--- config.mk ---
export PLATFORM = asap7
export DESIGN_NAME = cacheline_adapter
export DESIGN_NICKNAME = d
export VERILOG_FILES = /design/src/rtl/cache_types_pkg.sv /design/src/rtl/cacheline_beat_buf.sv /design/src/rtl/cacheline_adapter.sv
export SDC_FILE = /design/constraint.sdc
export NUM_CORES = 1
export LEC_CHECK = 0
export ABC_AREA = 0
export BUFFER_PORTS_ARGS = -buffer_cell BUFx2_ASAP7_75t_R
export CAP_MARGIN = 30
export CELL_PAD_IN_SITES_DETAIL_PLACEMENT = 0
export CELL_PAD_IN_SITES_GLOBAL_PLACEMENT = 1
export CORE_ASPECT_RATIO = 1.75
export CORE_UTILIZATION = 42
export CORNER = BC
export CTS_CLUSTER_SIZE = 25
export DETAILED_ROUTE_END_ITERATION = 10
export GPL_ROUTABILITY_DRIVEN = 0
export PLACE_DENSITY_LB_ADDON = 0.1
export SLEW_MARGIN = 20
export SYNTH_ARGS = -nofsm -noshare
export SYNTH_HDL_FRONTEND = slang
export SYNTH_SLANG_ARGS = --single-unit
--- constraint.sdc ---
# times in ps, capacitances in fF
create_clock -name clk -period 370 [get_ports clk]
set_input_delay 111 -clock clk [delete_from_list [all_inputs] [get_ports clk]]
set_output_delay 111 -clock clk [all_outputs]
set_load 1 [all_outputs]
--- src/rtl/cache_types_pkg.sv ---
// Shared types and line-geometry constants for the data-cache memory-side adapter.
package cache_types;

  localparam int BEATS            = 4;
  localparam int LINE_OFFSET_BITS = 5;

  typedef enum logic [2:0] {
    IDLE,
    WR_BURST,
    RD_CMD,
    RD_BURST,
    DONE
  } adapter_state_t;

endpackage

--- src/rtl/cacheline_beat_buf.sv ---
// Line-wide register written either whole (writeback capture) or one beat at a time
// (fetch assembly), with a beat-indexed read mux feeding the write burst.
module cacheline_beat_buf
  import cache_types::*;
#(
  parameter int BEAT_WIDTH = 64,
  parameter int NBEATS     = BEATS,
  parameter int IDX_W      = (NBEATS > 1) ? $clog2(NBEATS) : 1
) (
  input  logic                         clk,
  input  logic                         rst_n,
  input  logic                         load_en_i,
  input  logic [NBEATS*BEAT_WIDTH-1:0] load_line_i,
  input  logic                         beat_we_i,
  input  logic [IDX_W-1:0]             beat_wr_idx_i,
  input  logic [BEAT_WIDTH-1:0]        beat_wdata_i,
  input  logic [IDX_W-1:0]             beat_rd_idx_i,
  output logic [BEAT_WIDTH-1:0]        beat_rdata_o,
  output logic [NBEATS*BEAT_WIDTH-1:0] line_o
);

  logic [NBEATS-1:0][BEAT_WIDTH-1:0] buf_q;

  always_ff @(posedge clk or negedge rst_n) begin
    if (!rst_n) begin
      buf_q <= '0;
    end else if (load_en_i) begin
      buf_q <= load_line_i;
    end else if (beat_we_i) begin
      buf_q[beat_wr_idx_i] <= beat_wdata_i;
    end
  end

  assign beat_rdata_o = buf_q[beat_rd_idx_i];
  assign line_o       = buf_q;

endmodule

--- src/rtl/cacheline_adapter.sv ---
// Converts level-held full-line fetch/writeback requests into 4-beat bursts on the banked memory.
// Optional macro CACHELINE_ADAPTER_RADDR_CHECK_EN: drop read beats whose bmem_raddr mismatches, flag raddr_err.
module cacheline_adapter
  import cache_types::*;
#(
  parameter int ADDR_WIDTH = 32,
  parameter int LINE_WIDTH = 256,
  parameter int BEAT_WIDTH = 64
) (
  input  logic                  clk,
  input  logic                  rst_n,
  input  logic [ADDR_WIDTH-1:0] dfp_addr,
  input  logic                  dfp_read,
  input  logic                  dfp_write,
  input  logic [LINE_WIDTH-1:0] dfp_wdata,
  output logic [LINE_WIDTH-1:0] dfp_rdata,
  output logic                  dfp_resp,
  output logic [ADDR_WIDTH-1:0] bmem_addr,
  output logic                  bmem_read,
  output logic                  bmem_write,
  output logic [BEAT_WIDTH-1:0] bmem_wdata,
  input  logic                  bmem_ready,
  input  logic [ADDR_WIDTH-1:0] bmem_raddr,
  input  logic [BEAT_WIDTH-1:0] bmem_rdata,
`ifdef CACHELINE_ADAPTER_RADDR_CHECK_EN
  output logic                  raddr_err,
`endif
  input  logic                  bmem_rvalid
);

  localparam int NB    = LINE_WIDTH / BEAT_WIDTH;
  localparam int CNT_W = (NB > 1) ? $clog2(NB) : 1;
  localparam int OFF   = $clog2(LINE_WIDTH / 8);
  localparam logic [CNT_W-1:0]      LAST_BEAT = CNT_W'(NB - 1);
  localparam logic [ADDR_WIDTH-1:0] ADDR_MASK = {{(ADDR_WIDTH-OFF){1'b1}}, {OFF{1'b0}}};

  adapter_state_t          state_q, state_d;
  logic [CNT_W-1:0]        cnt_q, cnt_d;
  logic [ADDR_WIDTH-1:0]   base_q, base_d;
  logic [LINE_WIDTH-1:0]   rdata_q, rdata_d;
  logic                    load_en;
  logic                    beat_we;
  logic                    beat_ok;
  logic [LINE_WIDTH-1:0]   buf_line;
  logic [BEAT_WIDTH-1:0]   buf_beat;

`ifdef CACHELINE_ADAPTER_RADDR_CHECK_EN
  logic err_q;

  assign beat_ok = bmem_rvalid && (bmem_raddr == base_q);

  always_ff @(posedge clk or negedge rst_n) begin
    if (!rst_n) begin
      err_q <= 1'b0;
    end else if (state_q == RD_BURST && bmem_rvalid && (bmem_raddr != base_q)) begin
      err_q <= 1'b1;
    end
  end

  assign raddr_err = err_q;
`else
  logic unused_raddr;

  assign beat_ok      = bmem_rvalid;
  assign unused_raddr = ^bmem_raddr;
`endif

  cacheline_beat_buf #(
    .BEAT_WIDTH (BEAT_WIDTH),
    .NBEATS     (NB),
    .IDX_W      (CNT_W)
  ) u_beat_buf (
    .clk           (clk),
    .rst_n         (rst_n),
    .load_en_i     (load_en),
    .load_line_i   (dfp_wdata),
    .beat_we_i     (beat_we),
    .beat_wr_idx_i (cnt_q),
    .beat_wdata_i  (bmem_rdata),
    .beat_rd_idx_i (cnt_q),
    .beat_rdata_o  (buf_beat),
    .line_o        (buf_line)
  );

  always_ff @(posedge clk or negedge rst_n) begin
    if (!rst_n) begin
      state_q <= IDLE;
      cnt_q   <= '0;
      base_q  <= '0;
      rdata_q <= '0;
    end else begin
      state_q <= state_d;
      cnt_q   <= cnt_d;
      base_q  <= base_d;
      rdata_q <= rdata_d;
    end
  end

  always_comb begin
    state_d = state_q;
    cnt_d   = cnt_q;
    base_d  = base_q;
    rdata_d = rdata_q;
    load_en = 1'b0;
    beat_we = 1'b0;
    unique case (state_q)
      IDLE: begin
        cnt_d = '0;
        // Write has priority; a concurrent read stays asserted and is taken afterwards.
        if (dfp_write) begin
          base_d  = dfp_addr & ADDR_MASK;
          load_en = 1'b1;
          state_d = WR_BURST;
        end else if (dfp_read) begin
          base_d  = dfp_addr & ADDR_MASK;
          state_d = RD_CMD;
        end
      end
      WR_BURST: begin
        if (bmem_ready) begin
          if (cnt_q == LAST_BEAT) begin
            cnt_d   = '0;
            state_d = DONE;
          end else begin
            cnt_d = cnt_q + CNT_W'(1);
          end
        end
      end
      RD_CMD: begin
        if (bmem_ready) begin
          cnt_d   = '0;
          state_d = RD_BURST;
        end
      end
      RD_BURST: begin
        if (beat_ok) begin
          beat_we = 1'b1;
          if (cnt_q == LAST_BEAT) begin
            // The final beat bypasses the buffer so dfp_rdata is valid in DONE.
            rdata_d = buf_line;
            rdata_d[(NB-1)*BEAT_WIDTH +: BEAT_WIDTH] = bmem_rdata;
            cnt_d   = '0;
            state_d = DONE;
          end else begin
            cnt_d = cnt_q + CNT_W'(1);
          end
        end
      end
      DONE: begin
        state_d = IDLE;
      end
      default: begin
        state_d = IDLE;
      end
    endcase
  end

  assign dfp_resp   = (state_q == DONE);
  assign dfp_rdata  = rdata_q;
  assign bmem_read  = (state_q == RD_CMD);
  assign bmem_write = (state_q == WR_BURST);
  assign bmem_addr  = base_q;
  assign bmem_wdata = buf_beat;

endmodule
Yosys cells after proc, flatten, opt, wreduce, memory -nomap -nowiden
Index checks and enable logic that the tools add are counted.
{"block": "totals", "register_bits": 549, "latchBits": 0, "ramBits": 0, "rom_bits": 0, "inputBits": 390, "output_inout_bits": 355, "memories": 0}
{"block": "classes", "addsub": 1, "multipliers": 0, "div_mod_pow": 0, "order_cmp": 2, "n_eq_ne": 9, "n_shift": 0, "muxes": 25, "n_bitwise": 0, "n_reduce_logical": 9}
{"cell": "256-bit 2-to-1 mux", "count": 2}
{"cell": "256-bit bitwise mux", "count": 1}
{"cell": "64-bit binary-select mux with 2-bit select", "count": 1}
{"cell": "64-bit demux with 2-bit select", "count": 1}
{"cell": "64-bit 2-to-1 mux", "count": 2}
{"cell": "32-bit 2-to-1 mux", "count": 2}
{"cell": "3-bit 2-to-1 mux", "count": 6}
{"cell": "3-bit case mux with 4 select lines", "count": 1}
{"cell": "2-bit 2-to-1 mux", "count": 4}
{"cell": "2-bit case mux with 4 select lines", "count": 1}
{"cell": "4-bit AND reduction", "count": 2}
{"cell": "3-bit by 2-bit equality test with 1-bit output, second input constant", "count": 2}
{"cell": "1-bit 2-to-1 mux", "count": 4}
{"cell": "2-bit by 1-bit inequality test with 1-bit output, second input constant", "count": 2}
{"cell": "2-bit nonzero test", "count": 2}
{"cell": "4-bit nonzero test", "count": 1}
{"cell": "3-bit by 1-bit equality test with 1-bit output, second input constant", "count": 1}
{"cell": "3-bit equality test, second input constant", "count": 1}
{"cell": "3-bit zero test", "count": 1}
{"cell": "2-bit by 3-bit less-than comparator with 1-bit output, second input constant", "count": 1}
{"cell": "3-bit inequality test, second input constant", "count": 1}
{"cell": "3-bit AND reduction", "count": 1}
{"cell": "2-bit by 1-bit adder with 2-bit output, second input constant", "count": 1}
{"cell": "2-bit equality test, second input constant", "count": 1}
{"cell": "other kinds (4)", "count": 4}

Depth between registers and ports, before layout
Gate-level depths: netlist of the first run.
{"block": "logic_depth", "word_depth": 7, "mapped_depth": 8, "mapped_depth_nobuf": 4}

Hierarchy
Synthesis of the first run repeated with hierarchy kept, for this count alone.
{"block": "unflattened", "cells_unflattened": 3192, "hier_area_um2": 449.910}
{"mod": "cacheline_beat_buf", "n_inst": 1, "cells_each": 1942, "area_each_um2": 263.563, "seq_area_each_um2": 97.044}
{"mod": "cacheline_adapter", "n_inst": 1, "cells_each": 1250, "area_each_um2": 186.347, "seq_area_each_um2": 109.175}

Least setup slack after synthesis of the first run
No wires, ideal clock.
{"block": "synth_path", "kind": "register to output", "from": "reg cnt_q[0]", "to": "out bmem_wdata[18]", "arrival_time_ps": 163.2, "required_time_ps": 259.0, "path_slack_ps": 95.8, "path_stages_with_launch": 7, "path_cell_list": "DFFASRHQNx1 BUFx2 BUFx2 BUFx2 NAND2x1 OA211x2 AO21x1"}
{"block": "synth_between", "elab_chain_len": 2}
{"element": "start, declared", "line_no": "cacheline_adapter.sv:38", "rtl": "logic [CNT_W-1:0] cnt_q, cnt_d;"}
{"element": "start signal, assigned", "line_no": "cacheline_adapter.sv:93", "rtl": "cnt_q <= cnt_d;"}
{"element": "64-bit binary-select mux with 2-bit select", "line_no": "cacheline_beat_buf.sv:34", "rtl": "assign beat_rdata_o = buf_q[beat_rd_idx_i];"}
{"element": "64-bit 2-to-1 mux (not written as such)", "line_no": "cacheline_beat_buf.sv:34"}
{"element": "end, declared", "line_no": "cacheline_adapter.sv:21", "rtl": "output logic [BEAT_WIDTH-1:0] bmem_wdata,"}
Every way passes these cells. The select of a mux whose other input is x is not followed.

Worst setup path in the final report of the first run
{"block": "layout_path", "from": "reg cnt_q[0]", "to": "out bmem_wdata[22]"}
Same word-level chain as after synthesis.

==> summary.txt, run 1 <==
worst min path class: input port to async pin
Tmin final: 365 ps
Yosys warnings: 1
required time of the critical path: 259 ps
final clock skew: 9.14 ps
CTS buffer count: 28
die area: 1100 um^2
worst vdd ir: 5.35 mV
CP Max Fanout: 5
Clock power frac: 16.1%
M4 WL: 1940 um
pwr/cell area: 20600 nW/um^2
Sink Count: 544
Syn Area/Cell: 0.143 um^2
vias: 31.4k
Final period util: 98.6%
largest stage delay on the critical path: 46 ps
first-pass GRT wire length: 17400 um
post-route ant nets: 0
crit path DAT: 254 ps
Rel. slew slack: 23.1%
design area: 499 um^2
num ports: 745
CP delay by family, top: buffers and inverters
Crit. Startpoint: cnt_q[0]
sequential fraction of design power: 36.9%
Total Wirelength: 12400 um
FFs w/ async S/R, synth: 100%
drt initial violations: 590
RSZ-0062 raised after global routing: true
status: finished, final reports clean
M3 WL: 5760 um
vias in the first global route: 27.3k
endpoints failing hold: 0
ys flop type: DFFASRHQNx1
hpwl dp: 8940 um
First-pass DRT Iterations: 4
Slew Viols, Final: 0
Slew @ Worst Pin: 246 ps
Clock Tree Buf Depth: 3
wire length on M2: 4350 um
Die X: 25.5 um
Comb power frac: 46.9%
crit path capture type: primary output
H-tree lvl count: 1
worst r2r src: cnt_q[1]
core area: 964 um^2
R2R cell count: 6
Antenna Cells: 0
Yosys reg bits: 544
cell count after synthesis: 2851
PortBufs: 702
total power: 10.3 mW
cell-internal power: 6.60 mW
CTS tree: built
Die Y-Extent: 43.2 um
Yosys cell types: 29
register area share after synthesis: 50.7%
Buf+Inv Stages, Crit Path: 5
Root Driver: BUFx8
Nets: 4390
Crit path depth: 8
Via-to-Cell Ratio: 7.27
initial core utilization: 42.2%
synthesized area: 407 um^2
pin count of the biggest net entering global routing: 97
Area Overhead vs Synth: 22.5%
Fmax: 2740 MHz
CP Class: register to primary output
Max Cap Violations: 0
drt drc: 0
most numerous cell on the critical path: BUFx3
CP Launch Type: register
switching power: 3.69 mW
placed inst area: 483 um^2
clock transition at the registers of the reported paths: 17 ps
GRT Total Usage: 12.9%
worst path cell trace: BUFx6f, BUFx12f, BUFx3, BUFx3, NAND2x1, OA211x2, AO21x1, BUFx2
share of cells above drive strength 1: 35.4%
worst-skew pair later-pin latency: 80 ps
Static Leakage: 255 nW
final global-route overflow total: 0
Final setup viols: 0
row cnt: 152
sw frac: 35.9%
Slowest-stage cell, CP: DFFASRHQNx1
routed len/inst: 2.86 um
-- power groups by stage --
stage,clock (mW),combinational (mW),sequential [mW]
floorplan,0,3.58,3.77
detailed placement,0,4.68,3.86
global placement,0,4.67,3.85
CTS,1.68,4.73,3.81
finish,1.66,4.83,3.80
global route,1.73,5.06,3.85
-- worst paths after layout --
kind,endpoint,slack (ps)
hold / removal,dfp_rdata[92],27
max in group asynchronous,u_beat_buf.line_o[135],181
hold reg to reg,dfp_rdata[215],40
setup / recovery,bmem_wdata[22],5
setup reg to reg,u_beat_buf.line_o[229],33
min in group clk,u_beat_buf.line_o[95],39
-- cells in the mapped netlist, types with 6 or more instances --
library cell / n / area (um^2)
AO221x1: 6 / 0.875
AOI221x1: 26 / 5.31
AND2x2: 76 / 6.65
DFFASRHQNx1: 544 / 206
AOI21x1: 26 / 3.03
BUFx3: 32 / 2.80
OA211x2: 143 / 16.7
OA22x2: 149 / 21.7
BUFx6f: 10 / 1.46
BUFx2: 173 / 12.6
AO32x1: 6 / 0.700
OR3x1: 154 / 13.5
OA21x2: 195 / 19.9
INVx1: 450 / 19.7
BUFx4f: 10 / 1.17
NOR2x1: 235 / 20.6
NAND2x1: 257 / 22.5
AO21x1: 338 / 29.6
-- registers in the layout, summed over array words and instances (netlist names) --
signal             cells
cnt_q                  2
bmem_addr             27
state_q                3
dfp_rdata            256
u_beat_buf.line_o    256
-- placed cells by master, fill, tap and decap left out, types with 4 or more instances in the layout --
master / n
DFFASRHQNx1: 544
AO21x1: 338
TIELOx1: 5
BUFx6f: 39
AOI21x1: 26
BUFx12f: 8
OR3x1: 154
AND3x1: 4
BUFx12: 5
OA22x2: 149
NAND2x1: 255
AND2x2: 76
BUFx16f: 26
AO221x1: 6
AOI221x1: 26
BUFx2: 699
OA211x2: 143
TIEHIx1: 544
OA21x2: 195
INVx1: 449
BUFx8: 7
AO32x1: 6
NOR2x1: 234
BUFx3: 47
-- area by class of cell --
class | instances | area, um^2
Fill cell | 5310 | 465
Sequential cell | 544 | 206
Multi-Input combinational cell | 1628 | 163
Timing Repair Buffer | 796 | 64.1
Tie cell | 549 | 24.0
Inverter | 452 | 19.9
Clock buffer | 40 | 10.8
Tap cell | 304 | 8.86
Clock inverter | 9 | 1.55
Timing Repair inverter | 1 | 0.0583
-- through the flow --
stage	utilization, %	setup WS (ps)	TNS, ps	std cells	hold WS (ps)
6_report	51.7	5.33	0	4323	27.1
5_1_grt	51.7	-5.23	-55.3	4323	22.6
4_1_cts	51.5	2.11	0	4313	22.3
3_5_place_dp	50.1	53.6	0	4260	39.4
3_3_place_gp	50.1	44.6	0	4260	39.3
2_1_floorplan	-	95.8	0	3398	38.1
-- cells by family (layout without fill, tap and decap cells) --
| kind of cell | Yosys count | after routing | synth area share [%] |
|---|---|---|---|
| AO/OA/AOI/OAI | 891 | 891 | 24.1 |
| XOR/XNOR | 1 | 1 | 0.0394 |
| buffers and inverters | 677 | 1298 | 9.29 |
| flip-flops | 544 | 544 | 50.7 |
| other | 2 | 549 | 0.0215 |
| AND/OR/NAND/NOR | 736 | 736 | 15.9 |
-- worst reg2reg max path, stage by stage, from the launching register on --
cell         delay [ps]
DFFASRHQNx1          54
BUFx3                22
BUFx12f              21
OR5x2                74
BUFx6f               29
AND2x2              111
OA22x2               19
-- layer usage --
metal  track usage [%]  share of wire [%]  vias up
M1                   -                  -    11100
M5                2.21                2.7        8
M6                   0              0.032        2
M4                7.18                 16      293
M3                25.4                 46     2180
M7                   0                  0        -
M2                29.1                 35    17900
-- what timing repair did --
| item | 4_1_cts | 5_1_grt |
|---|---|---|
| setup buffers | 3 | 6 |
| hold buffers | 0 | 0 |
| pin swaps | 0 | 10 |
| cloned | 1 | 4 |
| setup endpoints to repair | 50 | 55 |
| gates resized for setup | 15 | 29 |
(Power assumes the default switching activity.)
==> inputs of run 2 (changes only) <==
Settings changed: CORE_UTILIZATION 42 to 30.
==> run 2 against run 1 <==
  * Clock-buffer cell count rose by 2
  * Core utilization shrank 14 points
  * Total power rose by 6.2%
  * Largest power group unchanged
  * First-iteration DRC count decreased by 11%
  * Non-clock buffer count increased by 45
  * Final cell count up 4.5%
  * Clock power increased by 22%
  * Flip-flop and latch count unchanged
  * Clock skew up 0.73 ps
  * Via count increased by 1.3%
==> summary.txt, run 2 (synthesis gave the netlist of run 1 again) <==
status: finished, final reports clean
CP Max Fanout: 10
core area: 1350 um^2
H-tree lvl count: 1
CTS buffer count: 29
worst vdd ir: 5.89 mV
pwr/cell area: 21400 nW/um^2
worst-skew pair later-pin latency: 75 ps
Fmax: 2730 MHz
worst r2r src: cnt_q[0]
required time of the critical path: 259 ps
filler instances: 7159
Die X: 29.8 um
worst min path class: input port to async pin
routed len/inst: 3.19 um
share of cells above drive strength 1: 36.2%
Max Cap Violations: 0
CP Launch Type: register
largest stage delay on the critical path: 56 ps
First-pass DRT Iterations: 4
Slew Viols, Final: 0
Tmin final: 367 ps
post-route ant nets: 0
vias: 31.9k
final setup margin: 3.35 ps
RSZ-0062 raised after global routing: true
Area Overhead vs Synth: 25.7%
Antenna Cells: 0
Clock Tree Buf Depth: 3
drt initial violations: 523
crit path capture type: primary output
vias in the first global route: 28.0k
GRT Total Usage: 10.8%
clock transition at the registers of the reported paths: 14 ps
PortBufs: 702
commonest non-fill, non-tap cells in the layout: BUFx2, DFFASRHQNx1, TIEHIx1
first-pass GRT wire length: 19600 um
final global-route overflow total: 0
row cnt: 180
Rel. slew slack: 31.8%
Slowest-stage cell, CP: DFFASRHQNx1
Total Wirelength: 14400 um
Comb power frac: 46.6%
Sink Count: 544
commonest non-fill, non-tap cell in the layout: BUFx2
Final setup viols: 0
Nets: 4436
endpoints failing hold: 0
CP Class: register to primary output
die area: 1510 um^2
Setup crit end: bmem_wdata[14]
Die Y-Extent: 50.7 um
cell-internal power: 7.11 mW
sw frac: 35.0%
Via-to-Cell Ratio: 7.05
total power: 10.9 mW
final clock skew: 9.87 ps
drt drc: 0
switching power: 3.83 mW
Root Driver: BUFx16f
num ports: 745
sequential fraction of design power: 34.8%
R2R Setup Slk: 51 ps
initial core utilization: 30.1%
Hold-fix buffers, CTS: 0
Final period util: 99.1%
Crit. Startpoint: cnt_q[0]
Clock power frac: 18.6%
Slew @ Worst Pin: 218 ps
CTS tree: built
pin count of the biggest net entering global routing: 91
Critical R2R Capture: u_beat_buf.line_o[0]
crit path DAT: 256 ps
Final Util: 37.8%
Setup Slack @ Placement: 52.8 ps
hpwl dp: 10200 um
R2R cell count: 9
Static Leakage: 264 nW
worst path cell trace: BUFx10, BUFx8, NAND2x1, OA211x2, AO21x1, BUFx3
[run 2: power by group through the flow]
stage / logic, mW / registers (mW) / clock network [mW]
after floorplan: 3.58 / 3.77 / 0
after global placement: 4.78 / 3.86 / 0
after detailed placement: 4.79 / 3.86 / 0
after CTS: 4.88 / 3.81 / 2.07
after global routing: 5.36 / 3.86 / 2.12
final: 5.10 / 3.81 / 2.03
[run 2: per-stage QoR]
stage | area (um^2) | TNS [ps] | hold slack, ps | std cells
after global placement | 489 | 0 | 39.3 | 4432
after global routing | 512 | -364 | 31.3 | 4517
after CTS | 506 | -36.0 | 31.8 | 4484
final | 512 | 0 | 36.6 | 4517
after floorplan | 431 | 0 | 38.1 | 3398
after detailed placement | 489 | 0 | 39.5 | 4432
[run 2: worst max-delay path: cells and delay by family (launching register included)]
family	cells	cell delay, ps
buffers and inverters	3	71
DFF	1	56
AOI/OAI and AO/OA	2	43
and+or+nand+nor	1	7
[run 2: timing repair]
item	CTS	global route
setup endpoints to repair	48	52
pin swaps	1	5
gates resized for setup	41	63
cloned	1	13
setup buffers	0	19
[run 2: layout make-up]
| cell class | count | area (um^2) | area share [%] |
|---|---|---|---|
| clock buffers | 42 | 14.6 | 2.84 |
| well taps | 451 | 13.2 | 2.57 |
| repair buffers | 841 | 69.3 | 13.5 |
| inverters | 452 | 19.9 | 3.89 |
| tie cells | 549 | 24.0 | 4.69 |
| clock inverters | 9 | 0.846 | 0.165 |
| multi-input cells | 1628 | 163 | 31.9 |
| repair inverters | 1 | 0.0875 | 0.0171 |
| flip-flops and latches | 544 | 206 | 40.3 |
[run 2: worst min-delay path by stage]
stage,start,endpoint,cells past startpoint
final,rst_n,dfp_rdata[93],1
after global routing,rst_n,dfp_rdata[93],1
after CTS,dfp_wdata[137],u_beat_buf.line_o[137],2
after detailed placement,dfp_rdata[213],dfp_rdata[213],1
after global placement,dfp_rdata[219],dfp_rdata[219],1
after floorplan,dfp_rdata[192],dfp_rdata[192],1
[run 2: metal layers]
| layer | wire length (um) | vias to the layer above | GRT usage, % |
|---|---|---|---|
| M1 | - | 11200 | - |
| M6 | 0 | 0 | 0 |
| M5 | 407 | 0 | 2.14 |
| M3 | 7010 | 1899 | 22.1 |
| M4 | 1630 | 289 | 5.12 |
| M2 | 5380 | 18500 | 23.5 |
| M7 | 0 | - | 0 |
==> inputs of run 3 (changes only) <==
Settings changed: CTS_BUF_LIST set to BUFx8_ASAP7_75t_R BUFx16f_ASAP7_75t_R.
==> run 3 against run 2 <==
  * The flow now finishes with violations (setup timing)
  * Cell area fell by 1.4%
  * Clock-buffer cell count fell by 10
  * Critical path depth is the same
  * Clock skew grew 0.37 ps
  * Clock power fell by 20%
  * Wire length down 1.6%
  * Core utilization down 0.51 points
  * Total power shrank 5.2%
  * Hold slack improved by 2.6 ps
  * Register-to-register slack improved by 4 ps
  * Final cell count is 0.40% lower
  * Sequential share of layout area grew 0.55 points
  * Highest routed layer is now M6
==> summary.txt, run 3 (synthesis gave the netlist of run 1 again) <==
CP Launch Type: register
Nets: 4418
Slew Viols, Final: 0
worst min path class: register to register
required time of the critical path: 259 ps
pwr/cell area: 20600 nW/um^2
commonest non-fill, non-tap cell in the layout: BUFx2
Clock power frac: 15.6%
design area: 505 um^2
Die X: 29.8 um
sw frac: 36.4%
H-tree lvl count: 1
wire length on M2: 5330 um
post-route ant nets: 0
CTS buffer count: 29
crit path capture type: primary output
Root Driver: BUFx16f
pin count of the biggest net entering global routing: 91
PortBufs: 702
CP Class: register to primary output
RSZ-0062 raised after global routing: true
total power: 10.4 mW
DP Cell Count: 4432
crit path DAT: 260 ps
Area Overhead vs Synth: 23.9%
failing checks: setup timing
Rel. slew slack: 22.0%
Max Cap Violations: 0
Slew @ Worst Pin: 250 ps
core area: 1350 um^2
Die Y-Extent: 50.7 um
hold slack: 39.2 ps
area of the multi-input gates: 163 um^2
Clock Tree Buf Depth: 3
row cnt: 180
GRT Total Usage: 10.8%
Comb power frac: 47.7%
cell-internal power: 6.60 mW
die area: 1510 um^2
Final period util: 100%
Via-to-Cell Ratio: 7.05
sequential fraction of design power: 36.7%
drt drc: 0
hpwl dp: 10200 um
R2R Setup Slk: 55 ps
Seq. cell area: 206 um^2
Sink Count: 544
Antenna Cells: 0
initial core utilization: 30.1%
status: finished, violations left
worst vdd ir: 5.62 mV
clock transition at the registers of the reported paths: 16 ps
CP Max Fanout: 33
First-pass DRT Iterations: 4
placed inst area: 489 um^2
final setup margin: -1.33 ps
commonest non-fill, non-tap cells in the layout: BUFx2, DFFASRHQNx1, TIEHIx1
drt initial violations: 566
Total Wirelength: 14200 um
Hold-fix buffers, CTS: 0
Final setup viols: 2
worst-skew pair later-pin latency: 73 ps
non-filler instance count after layout: 4499
routed len/inst: 3.15 um
Static Leakage: 256 nW
vias: 31.7k
endpoints failing hold: 0
Fmax: 2690 MHz
share of cells above drive strength 1: 35.8%
filler instances: 7159
switching power: 3.77 mW
final clock skew: 10.2 ps
M3 WL: 6830 um
Tmin final: 371 ps
final global-route overflow total: 0
vias in the first global route: 28.0k
num ports: 745
CTS tree: built
first-pass GRT wire length: 19600 um
M4 WL: 1620 um
-- run 3: cell count changes in the layout (fill, tap and decap cells not counted), moves of 6 or more --
cell     before  now
BUFx12        6    0
INVx2         1    7
BUFx3       120   81
BUFx2       662  688
BUFx24       27    1
BUFx16f       5   31
-- run 3: metal layers --
metal  share of wire, %  up-vias  track usage, %
M1                    -    11100               -
M2                   38    18400            23.5
M3                   48     1858            22.1
M4                   11      299            5.13
M5                  2.8        4            2.13
M6                0.042        0               0
M7                    0        -               0
-- run 3: final timing paths --
| kind | from | end | depth (start not counted) |
|---|---|---|---|
| max | cnt_q[0] | bmem_wdata[60] | 6 |
| min | dfp_rdata[223] | dfp_rdata[223] | 1 |
| max reg2reg | cnt_q[1] | dfp_rdata[39] | 7 |
| min reg2reg | dfp_rdata[223] | dfp_rdata[223] | 1 |
| max in group asynchronous | rst_n | u_beat_buf.line_o[231] | 3 |
| min in group asynchronous | rst_n | dfp_rdata[93] | 1 |
-- run 3: power groups by stage --
stage / clock network [mW] / registers [mW] / logic, mW
floorplan: 0 / 3.77 / 3.58
detailed placement: 0 / 3.86 / 4.79
global route: 1.71 / 3.85 / 5.21
finish: 1.62 / 3.80 / 4.95
global placement: 0 / 3.86 / 4.78
CTS: 1.66 / 3.81 / 4.84
-- run 3: critical path, cell delays in order (launching register included) --
cell,delay (ps)
DFFASRHQNx1,47
BUFx8,30
BUFx12f,25
NAND2x1,7
OA211x2,26
AO21x1,17
BUFx2,16
-- run 3: stage by stage --
stage	util [%]	setup WS, ps	setup TNS, ps
floorplan	-	95.8	0
global placement	36.2	52.4	0
detailed placement	36.2	52.8	0
CTS	37.1	-1.84	-3.36
global route	37.3	-10.1	-153
finish	37.3	-1.33	-2.21
-- run 3: area by class of cell --
type                    instances  area share, %
clock buffers                  32           1.95
clock inverters                19          0.272
inverters                     452           3.94
multi-input cells            1628           32.4
flip-flops and latches        544           40.9
well taps                     451           2.61
tie cells                     549           4.76
repair buffers                824           13.2
-- run 3: repair_timing --
action                                  4_1_cts  5_1_grt
cloned                                        0        7
resized for setup                            17       40
endpoints found under the setup margin       45       49
setup buffers                                 0        8
pin swaps                                     0        8
endpoints found under the hold margin         0        0
